<file path="config.mk">
export PLATFORM = ihp-sg13g2
export DESIGN_NAME = nes_rom_loader
export DESIGN_NICKNAME = d
export VERILOG_FILES = /design/src/rtl/nes_rom_loader.sv
export SDC_FILE = /design/constraint.sdc
export NUM_CORES = 1
export LEC_CHECK = 0
export BUFFER_PORTS_ARGS = -buffer_cell sg13g2_buf_2
export CORE_ASPECT_RATIO = 1.25
export CORE_MARGIN = 17
export CORE_UTILIZATION = 47
export CTS_BUF_LIST = sg13g2_buf_8
export DETAILED_ROUTE_END_ITERATION = 16
export GPL_TIMING_DRIVEN = 0
export PLACE_DENSITY = 0.64
export REMOVE_ABC_BUFFERS = 1
export SKIP_LAST_GASP = 1
export SYNTH_ARGS = -nofsm -noshare
export SYNTH_HDL_FRONTEND = slang
export SYNTH_SLANG_ARGS = --single-unit
</file>
<file path="constraint.sdc">
create_clock -name clk -period 6.4 [get_ports clk]
set_input_delay 1.28 -clock clk [delete_from_list [all_inputs] [get_ports clk]]
set_output_delay 1.28 -clock clk [all_outputs]
set_load 0.03 [all_outputs]
</file>
<file path="src/rtl/nes_rom_loader.sv">
// nes_rom_loader: parses an iNES / NES 2.0 download stream and writes PRG, CHR and trainer bytes to SDRAM.
// Define NES_LOADER_TRAINER_EN to load a 512-byte trainer; without it trainer images are rejected with code 1.
module nes_rom_loader #(
    parameter int unsigned ADDR_W       = 22,
    parameter int unsigned PRG_BASE     = 0,
    parameter int unsigned CHR_BASE     = 32'd1 << (ADDR_W - 1),
    parameter int unsigned TRAINER_BASE = (32'd1 << ADDR_W) - 32'd512
) (
    input  logic              clk,
    input  logic              reset,
    input  logic [7:0]        in_data,
    input  logic              in_valid,
    output logic              in_ready,
    input  logic              in_end,
    input  logic              invert_mirroring,
    output logic [ADDR_W-1:0] mem_addr,
    output logic [7:0]        mem_data,
    output logic              mem_write,
    input  logic              mem_ack,
    output logic [31:0]       mapper_flags,
    output logic              done,
    output logic              error,
    output logic [2:0]        err_code
);

    localparam int unsigned CNT_W        = ADDR_W + 1;
    localparam logic [32:0] REGION_BYTES = 33'd1 << (ADDR_W - 1);
`ifdef NES_LOADER_TRAINER_EN
    localparam bit TRAINER_EN = 1'b1;
`else
    localparam bit TRAINER_EN = 1'b0;
`endif

    typedef enum logic [2:0] {S_HEADER, S_TRAINER, S_PRG, S_CHR, S_DONE, S_ERROR} state_t;

    state_t            state_q, state_d;
    logic [3:0]        hdr_cnt_q, hdr_cnt_d;
    logic [7:0]        hdr_q [16];
    logic [ADDR_W-1:0] ptr_q, ptr_d;
    logic [CNT_W-1:0]  rem_q, rem_d;
    logic [31:0]       flags_q, flags_d, flags_new;
    logic              in_ready_d, mem_write_d, done_d, error_d;
    logic [ADDR_W-1:0] mem_addr_d;
    logic [7:0]        mem_data_d;
    logic [2:0]        err_code_d;

    logic              accept, ack, last_hdr, nes20, dirty, bad_magic, exp_form;
    logic [7:0]        b15;
    logic [11:0]       prg_units, chr_units, mapper;
    logic [3:0]        submapper;
    logic [25:0]       prg_bytes;
    logic [24:0]       chr_bytes;

    function automatic logic [3:0] units_log2(input logic [11:0] units);
        logic [3:0] r;
        r = 4'd0;
        for (int i = 0; i < 12; i++) begin
            if (units > (12'd1 << i)) r = 4'(i + 1);
        end
        return r;
    endfunction

    function automatic logic is_loading(input state_t s);
        return (s != S_DONE) && (s != S_ERROR);
    endfunction

    // Header decode; byte 15 is taken from the bus while it is being accepted
    assign accept    = in_valid && in_ready;
    assign ack       = mem_write && mem_ack;
    assign last_hdr  = (state_q == S_HEADER) && (hdr_cnt_q == 4'd15);
    assign b15       = last_hdr ? in_data : hdr_q[15];
    assign nes20     = (hdr_q[7][3:2] == 2'b10);
    assign dirty     = !nes20 && ((hdr_q[8] | hdr_q[9] | hdr_q[10] | hdr_q[11] |
                                   hdr_q[12] | hdr_q[13] | hdr_q[14] | b15) != 8'd0);
    assign bad_magic = (hdr_q[0] != 8'h4E) || (hdr_q[1] != 8'h45) ||
                       (hdr_q[2] != 8'h53) || (hdr_q[3] != 8'h1A);
    assign exp_form  = nes20 && ((hdr_q[9][3:0] == 4'hF) || (hdr_q[9][7:4] == 4'hF));
    assign prg_units = {nes20 ? hdr_q[9][3:0] : 4'd0, hdr_q[4]};
    assign chr_units = {nes20 ? hdr_q[9][7:4] : 4'd0, hdr_q[5]};
    assign prg_bytes = {prg_units, 14'd0};
    assign chr_bytes = {chr_units, 13'd0};
    assign mapper    = nes20 ? {hdr_q[8][3:0], hdr_q[7][7:4], hdr_q[6][7:4]}
                             : {4'd0, dirty ? 4'd0 : hdr_q[7][7:4], hdr_q[6][7:4]};
    assign submapper = nes20 ? hdr_q[8][7:4] : 4'd0;

    assign flags_new = {2'b00, TRAINER_EN & hdr_q[6][2], nes20, hdr_q[6][1], hdr_q[6][3],
                        chr_units == 12'd0, 1'b0, units_log2(chr_units), units_log2(prg_units),
                        submapper, mapper};

    // Mirroring bit follows the OSD override live once the image is loaded
    assign mapper_flags = flags_q | {7'd0, (state_q == S_DONE) & (hdr_q[6][0] ^ invert_mirroring), 24'd0};

    always_comb begin
        state_d     = state_q;
        hdr_cnt_d   = hdr_cnt_q;
        ptr_d       = ptr_q;
        rem_d       = rem_q;
        flags_d     = flags_q;
        mem_write_d = mem_write;
        mem_addr_d  = mem_addr;
        mem_data_d  = mem_data;
        err_code_d  = err_code;

        case (state_q)
            S_HEADER: begin
                if (accept) begin
                    hdr_cnt_d = hdr_cnt_q + 4'd1;
                    if (last_hdr) begin
                        if (bad_magic) begin
                            state_d = S_ERROR; err_code_d = 3'd1;
                        end else if (exp_form) begin
                            state_d = S_ERROR; err_code_d = 3'd3;
                        end else if (prg_units == 12'd0) begin
                            state_d = S_ERROR; err_code_d = 3'd4;
                        end else if ((33'(prg_bytes) > REGION_BYTES) || (33'(chr_bytes) > REGION_BYTES)) begin
                            state_d = S_ERROR; err_code_d = 3'd2;
                        end else if (hdr_q[6][2]) begin
                            if (TRAINER_EN) begin
                                state_d = S_TRAINER;
                                ptr_d   = ADDR_W'(TRAINER_BASE);
                                rem_d   = CNT_W'(32'd512);
                            end else begin
                                state_d = S_ERROR; err_code_d = 3'd1;
                            end
                        end else begin
                            state_d = S_PRG;
                            ptr_d   = ADDR_W'(PRG_BASE);
                            rem_d   = CNT_W'(prg_bytes);
                        end
                    end
                end
            end
            S_TRAINER, S_PRG, S_CHR: begin
                if (accept) begin
                    mem_write_d = 1'b1;
                    mem_addr_d  = ptr_q;
                    mem_data_d  = in_data;
                end else if (ack) begin
                    mem_write_d = 1'b0;
                    ptr_d       = ptr_q + ADDR_W'(1);
                    rem_d       = rem_q - CNT_W'(1);
                    if (rem_q == CNT_W'(1)) begin
                        if (state_q == S_TRAINER) begin
                            state_d = S_PRG;
                            ptr_d   = ADDR_W'(PRG_BASE);
                            rem_d   = CNT_W'(prg_bytes);
                        end else if ((state_q == S_PRG) && (chr_units != 12'd0)) begin
                            state_d = S_CHR;
                            ptr_d   = ADDR_W'(CHR_BASE);
                            rem_d   = CNT_W'(chr_bytes);
                        end else begin
                            state_d = S_DONE;
                        end
                    end
                end
            end
            default: ;
        endcase

        // Truncated stream; a final acknowledge in the same cycle still completes the load
        if (in_end && is_loading(state_q) && (state_d != S_DONE)) begin
            state_d     = S_ERROR;
            err_code_d  = 3'd5;
            mem_write_d = 1'b0;
        end

        if ((state_d == S_DONE) && (state_q != S_DONE)) flags_d = flags_new;

        in_ready_d = is_loading(state_d) && !mem_write_d;
        done_d     = !is_loading(state_d);
        error_d    = (state_d == S_ERROR);
    end

    always_ff @(posedge clk or posedge reset) begin
        if (reset) begin
            state_q   <= S_HEADER;
            hdr_cnt_q <= 4'd0;
            ptr_q     <= ADDR_W'(PRG_BASE);
            rem_q     <= '0;
            flags_q   <= '0;
            in_ready  <= 1'b0;
            mem_write <= 1'b0;
            mem_addr  <= ADDR_W'(PRG_BASE);
            mem_data  <= 8'd0;
            done      <= 1'b0;
            error     <= 1'b0;
            err_code  <= 3'd0;
            for (int i = 0; i < 16; i++) hdr_q[i] <= 8'd0;
        end else begin
            state_q   <= state_d;
            hdr_cnt_q <= hdr_cnt_d;
            ptr_q     <= ptr_d;
            rem_q     <= rem_d;
            flags_q   <= flags_d;
            in_ready  <= in_ready_d;
            mem_write <= mem_write_d;
            mem_addr  <= mem_addr_d;
            mem_data  <= mem_data_d;
            done      <= done_d;
            error     <= error_d;
            err_code  <= err_code_d;
            if ((state_q == S_HEADER) && accept) hdr_q[hdr_cnt_q] <= in_data;
        end
    end

endmodule

</file>
# Word-level counts from Yosys, hierarchy flattened
# Index checks and enable logic that the tools add are counted.
# classes
addsub	3
multipliers	0
div	0
n_lt_le_gt_ge	28
n_eq_ne	29
shifts	0
mux	86
bitwise_logic	11
n_reduce_logical	37
# op_table
op	n
$mux W23	12
$mux W22	12
$bwmux W128	1
$mux W4	25
$mux W3	22
$or A8 B8 Y8	7
$pmux W23 S2	1
$pmux W22 S2	1
$demux W8 S4	1
$or A29 B25 Y29	1
$gt A26 B22 Y1 const B	1
$gt A25 B22 Y1 const B	1
$gt A12 B1 Y1 const B	2
$gt A12 B10 Y1 const B	2
$gt A12 B11 Y1 const B	2
$gt A12 B12 Y1 const B	2
$gt A12 B2 Y1 const B	2
$gt A12 B3 Y1 const B	2
$gt A12 B4 Y1 const B	2
$gt A12 B5 Y1 const B	2
$gt A12 B6 Y1 const B	2
$gt A12 B7 Y1 const B	2
$gt A12 B8 Y1 const B	2
$gt A12 B9 Y1 const B	2
other kinds (36)	85
# totals
reg_bits	245
latchBits	0
ramBits	0
romBits	0
input_bits	14
out_inout_bits	69
memories	0

# Depth between registers and ports, before layout
# Gate-level depths: netlist of the first run.
# depth
depth_word	17
ltp_mapped	11
ltp_nobuf	7

# Least setup slack after synthesis of the first run
# OpenSTA, ideal clock, no wires.
# synth_path
path_kind	input to output
startpoint	input port invert_mirroring
endpoint	output port mapper_flags[24]
t_arrival_ns	1.674
t_required_ns	5.120
slack_ns	3.446
path_stages	2
path_cell_list	xnor2_1 -> nor3_1
# synth_via
elab_chain_len	3
# synth_rtl
element	line	source
start: declaration	15	input logic invert_mirroring,
$xor A1 B1 Y1	91	assign mapper_flags = flags_q | {7'd0, (state_q == S_DONE) & (hdr_q[6][0] ^ invert_mirroring), 24'd0};
$and A1 B1 Y1	91	
$or A29 B25 Y29	91	
end: declaration	20	output logic [31:0] mapper_flags,
# No other way between the ends.

# Worst setup path after layout of the first run
# Same ends and word-level chain as after synthesis.

==> results of run 1 <==
==> cell type report <==
cell class	instances	area (um2)
clock buffer	41	967
clock inverter	1	10.9
sequential	243	11900
tie	3	21.8
inverter	27	147
timing repair buffer	190	1520
multi-input combinational	714	8230
fill	2430	21700
==> registers in the layout, summed over array words and instances (netlist names), 2 cells and up <==
signal,cells
flags_q,28
hdr_cnt_q,4
hdr_q,116
mem_addr,22
err_code,3
ptr_q,22
mem_data,8
chr_bytes,8
flags_new,2
rem_q,23
state_q,3
==> report_power, final <==
group          switching [mW]  internal [mW]  total, mW
sequential            0.00118           2.04       2.05
clock                   0.384          0.474      0.860
combinational          0.0433         0.0108     0.0543
==> cells in the final DEF (no fill, tap or decap), types with 2 or more instances in the layout <==
| cell type | instances |
|---|---|
| a21o_1 | 18 |
| a21o_2 | 2 |
| a21oi_1 | 35 |
| a221oi_1 | 6 |
| a22oi_1 | 23 |
| and2_1 | 26 |
| and3_1 | 8 |
| and4_1 | 4 |
| buf_1 | 111 |
| buf_2 | 79 |
| buf_8 | 41 |
| dfrbpq_1 | 243 |
| inv_1 | 27 |
| mux2_1 | 164 |
| nand2_1 | 76 |
| nand2_2 | 3 |
| nand2b_1 | 37 |
| nand3_1 | 21 |
| nand3b_1 | 7 |
| nand4_1 | 14 |
| nor2_1 | 51 |
| nor2b_1 | 14 |
| nor3_1 | 33 |
| nor4_1 | 28 |
| nor4_2 | 8 |
| o21ai_1 | 106 |
| or2_1 | 12 |
| or3_1 | 4 |
| or4_1 | 6 |
| tielo | 3 |
| xnor2_1 | 4 |
==> worst max-delay path, delay by kind of cell <==
| kind | cells | cell delay [ps] |
|---|---|---|
| XOR/XNOR | 1 | 90 |
| buffers and inverters | 2 | 220 |
| AND/OR/NAND/NOR | 1 | 140 |
==> per-stage QoR <==
stage                util  hold slack, ps  cell area (um2)  setup slack [ps]  power (mW)
global placement    0.472             273            21000              -899        2.14
finish              0.512             281            22800              3390        2.96
floorplan               -             269            20300               804        2.11
detailed placement  0.490             276            21800              3280        2.12
CTS                 0.512             286            22800              3370        2.97
global route        0.512             296            22800              3350        3.02
==> per-layer routing <==
| layer | part of all wire | vias to the layer above | global-route usage |
|---|---|---|---|
| Metal2 | 0.54 | 4006 | 0.230 |
| Metal5 | 0 | - | 0 |
| Metal4 | 0.032 | 0 | 0.00269 |
| Metal1 | - | 4278 | - |
| Metal3 | 0.43 | 182 | 0.133 |
==> worst paths after layout <==
| kind | startpoint | to | slack [ps] | cells after the start |
|---|---|---|---|---|
| hold reg to reg | flags_q[9]$_DFFE_PP0P_ | flags_q[9]$_DFFE_PP0P_ | 280 | 2 |
| hold / removal | flags_q[9]$_DFFE_PP0P_ | flags_q[9]$_DFFE_PP0P_ | 280 | 2 |
| setup / recovery | invert_mirroring | mapper_flags[24] | 3390 | 4 |
| setup reg to reg | chr_bytes[13]$_DFFE_PP0P_ | ptr_q[17]$_DFFE_PP0P_ | 3900 | 11 |
| max in group asynchronous | reset | hdr_cnt_q[3]$_DFFE_PP0P_ | 4210 | 6 |
| min in group asynchronous | reset | rem_q[2]$_DFFE_PP0P_ | 1460 | 3 |
==> cell families (layout without fill, tap and decap cells) <==
family / count (synthesis) / count (layout) / share of synthesized area
XOR/XNOR: 5 / 5 / 0.00341
AND/OR/NAND/NOR: 354 / 354 / 0.155
multiplexers: 164 / 164 / 0.140
buffers and inverters: 134 / 259 / 0.0539
flip-flops: 243 / 243 / 0.559
AO/OA/AOI/OAI: 191 / 191 / 0.0887
other: 1 / 3 / 0.000341
==> metrics.csv, run 1 <==
stage;metric;value;unit
run_status;status;finished, final reports clean;
sta;FMAX;332;MHz
cells_and_area;area grow syn2layout;7.12;%
cts;CTS max path bufs;3;
logic_synthesis;synthesized area per cell;19.5;um2
power;peak supply drop;1.61;mV
detailed_routing;Iter 0 DRT Violations;489;
cells_and_area;Layout Cells excl Fill;1219;
sta;Final Hold Violating Endpoints;0;
setup_path;max incr delay on CP;160;ps
global_routing;gr ovfl total;0;
cts;Worst-Skew Late Latency;280;ps
place;I/O Buffers;79;
detailed_routing;via count;8466;
place;placed insts;1177;
setup_path;CP Data Required Time;5120;ps
sta;Final Max Slew Viols;0;
die;Core ar.;44500;um2
setup_path;CP Class;input pin to output pin;
cts;CTS Root Buffer Type;buf_8;
detailed_routing;Post-Route WL;40700;um
cts;number of buffers created by CTS;40;
cts;# H-tree levels;3;
setup_path;CP endpoint kind;output pin;
setup_path;crit-path max FO;1;
logic_synthesis;synth cell count leaders;dfrbpq_1, mux2_1, o21ai_1;
detailed_routing;drt wl/cell;33.4;um
worst_hold_path;worst hold path class;flip-flop to flip-flop;
sta;max-fanout violation count;0;
logic_synthesis;Seq cells post-synth;243;
logic_synthesis;part of the Yosys area used for sequential elements;0.559;
sta;clk_skew;8.75;ps
setup_path;WP data arrival;1730;ps
sta;minimum clock period;3010;ps
detailed_routing;drt first pass iters;5;
logic_synthesis;Yosys top cell area share;0.559;
die;total die area;61000;um2
cts;Resize count post-CTS;0;
global_routing;vias in the first global route;8697;
power;PwrDens;130;nW/um2
detailed_routing;routed wl Metal4;1290;um
logic_synthesis;Synth warnings;1;
die;Initial Util;0.478;
die;DIE HEIGHT;272;um
detailed_routing;WL Metal2;22100;um
die;Boundary Pins;83;
logic_synthesis;largest cells by area after synthesis;dfrbpq_1, mux2_1, o21ai_1;
detailed_routing;drt drc;0;
sta;Setup TNS;0;ps
setup_path;Worst path slowest cell;buf_2;
sta;worst slew pin tran;580;ps
die;Die X;224;um
setup_path;critical path launch point type;input pin;
die;num tapcells;0;
setup_path;critical path's most frequent cell;buf_2;
die;row cnt;62;
power;P_leak;1490;nW
sta;Slew headroom;0.769;
global_routing;initial antenna violation count;0;
place;GPL Wtd Cong;0.469;
sta;ratio of final minimum period to clock period;0.470;
global_routing;largest net degree at the start of global routing;9;
cts;CTS tree;built;
cells_and_area;share of cells above drive strength 1;0.112;
logic_synthesis;top-count cell post-synth;dfrbpq_1;
sta;final setup vio count;0;
sta;RSZ-0062 raised after global routing;no;
logic_synthesis;Distinct cells, synth;36;
cells_and_area;n_diodes;0;
cells_and_area;Nets;1233;
logic_synthesis;Syn Std Cell Area;21300;um2
global_routing;first-pass GRT wire length;62500;um
logic_synthesis;Main synth FF type;dfrbpq_1;
global_routing;total global-route track usage;0.0885;
detailed_routing;Metal3 wire len;17300;um
run;total of max-cap violations;0;
cts;Post-CTS Hold Fix Bufs;0;
setup_path;CP cell instances;buf_2 -> xnor2_1 -> nor3_1 -> buf_2;
cts;Worst-path clk slew;30;ps
logic_synthesis;Gate Count Post-Synth;1092;
logic_synthesis;Synth area leader;dfrbpq_1;
cts;setup bufs post-CTS;0;
detailed_routing;via-per-instance ratio;6.95;
place;post-detail-place hpwl;30400;um
cts;TritonCTS Sinks;243;
detailed_routing;post-route ant nets;0;
Power figures use the tool's default switching activity.
==> run 2: changes to the inputs <==
--- a/config.mk
+++ b/config.mk
@@ -5,6 +5,7 @@
 export SDC_FILE = /design/constraint.sdc
 export NUM_CORES = 1
 export LEC_CHECK = 0
+export ABC_AREA = 1
 export BUFFER_PORTS_ARGS = -buffer_cell sg13g2_buf_2
 export CORE_ASPECT_RATIO = 1.25
 export CORE_MARGIN = 17
==> constraint.sdc (replaced) <==
create_clock -name clk -period 3.11 [get_ports clk]
set_input_delay 0.622 -clock clk [delete_from_list [all_inputs] [get_ports clk]]
set_output_delay 0.622 -clock clk [all_outputs]
set_load 0.03 [all_outputs]
==> run 2 against run 1 <==
  * Sequential power rose by 100%
  * Via count rose by 12%
  * Clock-buffer cell count did not move
  * Clock power rose by 110%
  * Routed wire length rose by 0.39%
  * Worst hold slack improved by 3.9 ps
  * Register-to-register slack got worse by 3300 ps
  * Clock skew barely moved
  * Largest power group unchanged
  * Highest routed layer is now Metal5
==> metrics.csv, run 2 <==
stage;metric;value;unit;change
run;total of max-cap violations;0;;unchanged
cells_and_area;Final Core Density;0.527;;was 0.512
cells_and_area;Top reg by flops;hdr_q;;unchanged
detailed_routing;Iter 0 DRT Violations;497;;was 489
setup_path;crit-path max FO;8;;was 1
sta;ratio of final minimum period to clock period;0.809;;
cts;Worst-path clk slew;30;ps;about the same
logic_synthesis;Yosys top cell area share;0.567;;was 0.559
detailed_routing;WL Metal2;22900;um;was 22100 um
global_routing;initial antenna violation count;0;;unchanged
power;P_leak;1390;nW;was 1490 nW
setup_path;critical path launch point type;flip-flop;;was input pin
cells_and_area;biggest regs;hdr_q: 116 flops, flags_q: 28 flops, rem_q: 23 flops;;unchanged
power;PwrDens;265;nW/um2;was 130 nW/um2
cells_and_area;area grow syn2layout;9.26;%;was 7.12%
cts;CTS max path bufs;3;;unchanged
logic_synthesis;Syn Std Cell Area;21000;um2;was 21300 um2
cts;Resize count post-CTS;0;;unchanged
sta;Final Hold Violating Endpoints;0;;unchanged
sta;final setup vio count;0;;unchanged
logic_synthesis;part of the Yosys area used for sequential elements;0.567;;was 0.559
cts;Post-CTS Hold Fix Bufs;0;;unchanged
detailed_routing;drt first pass iters;5;;unchanged
logic_synthesis;synth cell count leaders;nand2_1, dfrbpq_1, o21ai_1;;was dfrbpq_1, mux2_1, o21ai_1
global_routing;largest net degree at the start of global routing;9;;unchanged
die;num tapcells;0;;unchanged
worst_hold_path;hold path cells;2;;unchanged
cells_and_area;Nets;1522;;was 1233
cells_and_area;n_diodes;0;;unchanged
die;DIE HEIGHT;270;um;was 272 um
sta;Final Max Slew Viols;0;;unchanged
detailed_routing;drt wl/cell;27.1;um;was 33.4 um
detailed_routing;Post-Route WL;40900;um;was 40700 um
detailed_routing;post-route ant nets;0;;unchanged
setup_path;max incr delay on CP;260;ps;was 160 ps
logic_synthesis;Seq cells post-synth;243;;unchanged
power;Power Total;6.09;mW;was 2.96 mW
setup_path;WP data arrival;2660;ps;was 1730 ps
cts;number of buffers created by CTS;40;;unchanged
global_routing;first-pass GRT wire length;63100;um;was 62500 um
detailed_routing;via-per-instance ratio;6.30;;was 6.95
logic_synthesis;largest cells by area after synthesis;dfrbpq_1, nand2_1, o21ai_1;;was dfrbpq_1, mux2_1, o21ai_1
place;I/O Buffers;79;;unchanged
cells_and_area;post-route cell area;22900;um2;was 22800 um2
sta;RSZ-0062 raised after global routing;no;;unchanged
die;Initial Util;0.482;;was 0.478
sta;max-fanout violation count;0;;unchanged
sta;FMAX;398;MHz;
cts;setup bufs post-CTS;0;;unchanged
sta;Slew headroom;0.839;;was 0.769
die;total die area;60300;um2;was 61000 um2
place;placed cell areas;22000;um2;was 21800 um2
logic_synthesis;Synth warnings;1;;unchanged
logic_synthesis;Gate Count Post-Synth;1333;;was 1092
detailed_routing;via count;9503;;was 8466
cells_and_area;commonest non-fill, non-tap cell in the layout;nand2_1;;was dfrbpq_1
die;row cnt;61;;was 62
setup_path;Buf+Inv Stages, Crit Path;8;;was 2
setup_path;CP cell instances;inv_2 -> nand2_1 -> buf_1 -> inv_4 -> nand2_1 -> nand2b_2 -> nor2_1 -> nand2_1 -> nand3_1 -> o21ai_1 -> nand2_1 -> buf_1 -> inv_4 -> buf_1 -> buf_1 -> buf_1 -> nand3b_1 -> o21ai_1;;was buf_2 -> xnor2_1 -> nor3_1 -> buf_2
logic_synthesis;Distinct cells, synth;33;;was 36
cells_and_area;max reg flops;116;;unchanged
detailed_routing;routed wl Metal4;1110;um;was 1290 um
logic_synthesis;top-count cell post-synth;nand2_1;;was dfrbpq_1
global_routing;gr ovfl total;0;;unchanged
setup_path;CP endpoint kind;flip-flop;;was output pin
die;Boundary Pins;83;;unchanged
place;GPL Wtd Cong;0.465;;was 0.469
cells_and_area;share of cells above drive strength 1;0.0995;;was 0.112
setup_path;cell family with most CP delay;buffers and inverters;;unchanged
sta;worst slew pin tran;404;ps;was 580 ps
detailed_routing;Metal3 wire len;16800;um;was 17300 um
sta;minimum clock period;2520;ps;
place;post-detail-place hpwl;30800;um;was 30400 um
logic_synthesis;Main synth FF type;dfrbpq_1;;unchanged
worst_hold_path;worst hold path class;flip-flop to flip-flop;;unchanged
die;Core ar.;43500;um2;was 44500 um2
cts;CTS Root Buffer Type;buf_8;;unchanged
cells_and_area;commonest cells after routing, fill and taps aside;nand2_1, dfrbpq_1, o21ai_1;;was dfrbpq_1, mux2_1, buf_1
cts;# H-tree levels;3;;unchanged
die;Die X;223;um;was 224 um
sta;Setup TNS;0;ps;unchanged
logic_synthesis;Synth area leader;dfrbpq_1;;unchanged
detailed_routing;drt drc;0;;unchanged
setup_path;reg2reg path depth;18;;was 11
power;peak supply drop;6.23;mV;was 1.61 mV
setup_path;CP Class;flip-flop to flip-flop;;was input pin to output pin
setup_path;Worst path slowest cell;o21ai_1;;was buf_2
cts;CTS tree;built;;unchanged
place;placed insts;1466;;was 1177
setup_path;instance count on the critical path;18;;was 4
cts;TritonCTS Sinks;243;;unchanged
setup_path;CP Data Required Time;3260;ps;was 5120 ps
global_routing;total global-route track usage;0.0889;;was 0.0885
sta;clk_skew;8.82;ps;was 8.75 ps
cts;Worst-Skew Late Latency;280;ps;about the same
logic_synthesis;synthesized area per cell;15.7;um2;was 19.5 um2
cells_and_area;Layout Cells excl Fill;1508;;was 1219
setup_path;critical path's most frequent cell;buf_1;;was buf_2
global_routing;vias in the first global route;9459;;was 8697
run_status;status;finished, final reports clean;;unchanged
[run 2: cell type report]
type	count	area (um2)
fill	2472	20600
sequential	243	11900
multi-input combinational	880	7640
timing repair buffer	208	1650
clock buffer	41	967
inverter	132	735
tie	3	21.8
clock inverter	1	10.9
[run 2: metrics by stage]
stage               setup slack (ps)  hold slack [ps]
floorplan                      -1830              268
global placement               -3540              278
detailed placement               582              281
CTS                              562              292
global route                     280              301
finish                           595              285
[run 2: worst register-to-register path, delay by kind of cell, from the launching register on]
kind,cells,stage delay (ps)
buf+inv,8,1060
simple gates,8,840
compound gates,2,310
flops,1,180
[run 2: per-layer routing]
layer   vias up  global-route usage  part of all wire
Metal3      175               0.132              0.41
Metal2     4400               0.232              0.56
Metal1     4922                   -                 -
Metal5        -                   0           0.00081
Metal4        6            0.000855             0.027
[run 2: kinds of logic after synthesis]
kind of cell | count (synthesis) | synth area share
and+or+nand+nor | 559 | 0.214
AOI/OAI and AO/OA | 295 | 0.130
DFF | 243 | 0.567
buffers and inverters | 209 | 0.0685
xor gates and xnor gates | 17 | 0.0118
muxes | 9 | 0.00778
other | 1 | 0.000346
[run 2: report_power, final]
part	internal [mW]	switching, mW	total, mW
Combinational	0.0226	0.0957	0.118
Clock	0.976	0.802	1.78
Sequential	4.19	0.00381	4.19
Total	5.18	0.902	6.09
[run 2: path summary, 6_finish.rpt]
check	slack (ps)	from	end
worst max-delay path	590	hdr_q[66]$_DFFE_PP0P_	ptr_q[10]$_DFFE_PP0P_
worst min-delay path	290	flags_q[25]$_DFFE_PP0P_	flags_q[25]$_DFFE_PP0P_
worst max register to register	590	hdr_q[66]$_DFFE_PP0P_	ptr_q[10]$_DFFE_PP0P_
worst min register to register	290	flags_q[25]$_DFFE_PP0P_	flags_q[25]$_DFFE_PP0P_
max in group asynchronous	1560	reset	rem_q[2]$_DFFE_PP0P_
min in group asynchronous	900	reset	state_q[2]$_DFF_PP0_
==> run 3: changes to the inputs <==
--- a/config.mk
+++ b/config.mk
@@ -13,7 +13,7 @@
 export CTS_BUF_LIST = sg13g2_buf_8
 export DETAILED_ROUTE_END_ITERATION = 16
 export GPL_TIMING_DRIVEN = 0
-export PLACE_DENSITY = 0.64
+export PLACE_DENSITY = 0.66
 export REMOVE_ABC_BUFFERS = 1
 export SKIP_LAST_GASP = 1
 export SYNTH_ARGS = -nofsm -noshare
==> constraint.sdc (replaced) <==
create_clock -name clk -period 2.2 [get_ports clk]
set_input_delay 0.44 -clock clk [delete_from_list [all_inputs] [get_ports clk]]
set_output_delay 0.44 -clock clk [all_outputs]
set_load 0.03 [all_outputs]
==> run 3 against run 2 <==
  * Final area grew 0.69%
  * Combinational power grew 42%
  * Critical path depth shrank 3
==> metrics.csv, run 3 (same netlist as run 2, synthesis figures left out) <==
stage;metric;value;unit;change
run_status;status;finished, final reports clean;;unchanged
power;peak supply drop;10.9;mV;was 6.23 mV
cells_and_area;max reg flops;116;;unchanged
cells_and_area;biggest regs;hdr_q: 116 flops, flags_q: 28 flops, rem_q: 23 flops;;unchanged
detailed_routing;drt wl/cell;27.2;um;was 27.1 um
place;post-detail-place hpwl;31100;um;was 30800 um
place;I/O Buffers;79;;unchanged
setup_path;reg2reg setup slack;150;ps;was 590 ps
cells_and_area;commonest cells after routing, fill and taps aside;nand2_1, dfrbpq_1, o21ai_1;;unchanged
power;Power Total;8.62;mW;was 6.09 mW
worst_hold_path;Worst Hold End;flags_q[25]$_DFFE_PP0P_;;unchanged
detailed_routing;via count;9639;;was 9503
cells_and_area;post-route cell area;23100;um2;was 22900 um2
detailed_routing;drt first pass iters;4;;was 5
die;Initial Util;0.482;;unchanged
detailed_routing;post-route ant nets;0;;unchanged
sta;max-fanout violation count;0;;unchanged
global_routing;total global-route track usage;0.0905;;was 0.0889
place;placed cell areas;22000;um2;about the same
cells_and_area;commonest non-fill, non-tap cell in the layout;nand2_1;;unchanged
sta;final setup vio count;0;;unchanged
sta;Final Hold Violating Endpoints;0;;unchanged
detailed_routing;Iter 0 DRT Violations;484;;was 497
setup_path;Crit Reg-Reg Endpoint;ptr_q[10]$_DFFE_PP0P_;;unchanged
cells_and_area;n_diodes;0;;unchanged
place;GPL Wtd Cong;0.464;;was 0.465
die;num tapcells;0;;unchanged
global_routing;initial antenna violation count;0;;unchanged
cts;# H-tree levels;3;;unchanged
cts;CTS max path bufs;3;;unchanged
cts;Worst-Skew Late Latency;280;ps;about the same
setup_path;reg2reg path depth;15;;was 18
setup_path;critical path launch point type;flip-flop;;unchanged
die;Core ar.;43500;um2;unchanged
die;total die area;60300;um2;unchanged
global_routing;vias in the first global route;9635;;was 9459
place;placed insts;1468;;was 1466
die;Die X;223;um;unchanged
sta;clk_skew;9.92;ps;was 8.82 ps
sta;worst slew pin tran;338;ps;was 404 ps
setup_path;WP data arrival;2200;ps;was 2660 ps
setup_path;r2r startpoint;chr_bytes[16]$_DFFE_PP0P_;;was hdr_q[66]$_DFFE_PP0P_
run;total of max-cap violations;0;;unchanged
setup_path;CP Data Required Time;2350;ps;was 3260 ps
sta;FMAX;487;MHz;was 398 MHz
cells_and_area;share of cells above drive strength 1;0.115;;was 0.0995
sta;Slew headroom;0.865;;was 0.839
worst_hold_path;Hold Startpoint;flags_q[25]$_DFFE_PP0P_;;unchanged
cts;CTS tree;built;;unchanged
global_routing;gr ovfl total;0;;unchanged
worst_hold_path;worst hold path class;flip-flop to flip-flop;;unchanged
cells_and_area;Top reg by flops;hdr_q;;unchanged
cts;TritonCTS Sinks;243;;unchanged
cells_and_area;Nets;1530;;was 1522
die;DIE HEIGHT;270;um;unchanged
setup_path;CP endpoint kind;flip-flop;;unchanged
detailed_routing;drt drc;0;;unchanged
setup_path;crit-path max FO;8;;unchanged
detailed_routing;via-per-instance ratio;6.35;;was 6.30
worst_hold_path;hold path cells;2;;unchanged
detailed_routing;Post-Route WL;41200;um;was 40900 um
setup_path;CP Class;flip-flop to flip-flop;;unchanged
global_routing;largest net degree at the start of global routing;9;;unchanged
power;PwrDens;373;nW/um2;was 265 nW/um2
die;Boundary Pins;83;;unchanged
sta;ratio of final minimum period to clock period;0.932;;was 0.809
sta;Final Max Slew Viols;0;;unchanged
cts;number of buffers created by CTS;40;;unchanged
power;P_leak;1380;nW;was 1390 nW
die;row cnt;61;;unchanged
cts;CTS Root Buffer Type;buf_8;;unchanged
sta;minimum clock period;2050;ps;was 2520 ps
cells_and_area;area grow syn2layout;10.0;%;was 9.26%
cells_and_area;Layout Cells excl Fill;1517;;was 1508
global_routing;first-pass GRT wire length;64500;um;was 63100 um
cts;Worst-path clk slew;30;ps;about the same
[run 3: routing by layer]
layer | track usage | wire, um | vias up
Metal2 | 0.228 | 22200 | 4510
Metal3 | 0.138 | 17300 | 203
Metal5 | 0 | 0 | -
Metal1 | - | - | 4926
Metal4 | 0.00449 | 1760 | 0
[run 3: cell type report]
type	instances	area, um2
timing repair buffer	216	1750
multi-input combinational	880	7670
tie	3	21.8
sequential	243	11900
clock buffer	42	991
fill	2478	20400
inverter	132	737
clock inverter	1	7.26
[run 3: power by group]
| group | internal [mW] | total (mW) | switching [mW] |
|---|---|---|---|
| clock network | 1.41 | 2.53 | 1.12 |
| registers | 5.92 | 5.92 | 0.00540 |
| logic | 0.0325 | 0.168 | 0.135 |
[run 3: how the worst max path moves through the flow]
stage / from / to / depth (start not counted)
3_3_place_gp: reset / flags_q[2]$_DFFE_PP0P_ / 2
5_1_grt: chr_bytes[16]$_DFFE_PP0P_ / ptr_q[10]$_DFFE_PP0P_ / 15
4_1_cts: chr_bytes[16]$_DFFE_PP0P_ / ptr_q[10]$_DFFE_PP0P_ / 15
3_5_place_dp: state_q[1]$_DFF_PP0_ / ptr_q[10]$_DFFE_PP0P_ / 19
2_1_floorplan: reset / chr_bytes[13]$_DFFE_PP0P_ / 1
6_report: chr_bytes[16]$_DFFE_PP0P_ / ptr_q[10]$_DFFE_PP0P_ / 15
[run 3: through the flow]
step / setup TNS (ps) / util / hold WS [ps] / setup WS, ps
final: 0 / 0.531 / 285 / 149
after global routing: -19.4 / 0.531 / 302 / -19.4
after CTS: 0 / 0.529 / 291 / 27.2
after detailed placement: -10670 / 0.505 / 281 / -656
after global placement: -1171450 / 0.483 / 277 / -4270
after floorplan: -670460 / - / 268 / -2560
[run 3: worst max-delay path: stages (launching register included)]
cell	delay [ps]
dfrbpq_1	240
nor2_2	110
nand3_1	140
nor2_2	140
nand3_1	120
nand2_2	90
nand3_1	120
o21ai_1	160
nand2_1	80
buf_4	120
inv_4	60
buf_4	120
buf_2	130
buf_2	140
nand3b_1	110
o21ai_1	50
[run 3: repair_timing]
action,in CTS,in global routing
gates resized for setup,14,12
hold buffers,0,0
setup buffers,1,9
endpoints found under the setup margin,44,42
pin swaps,1,5
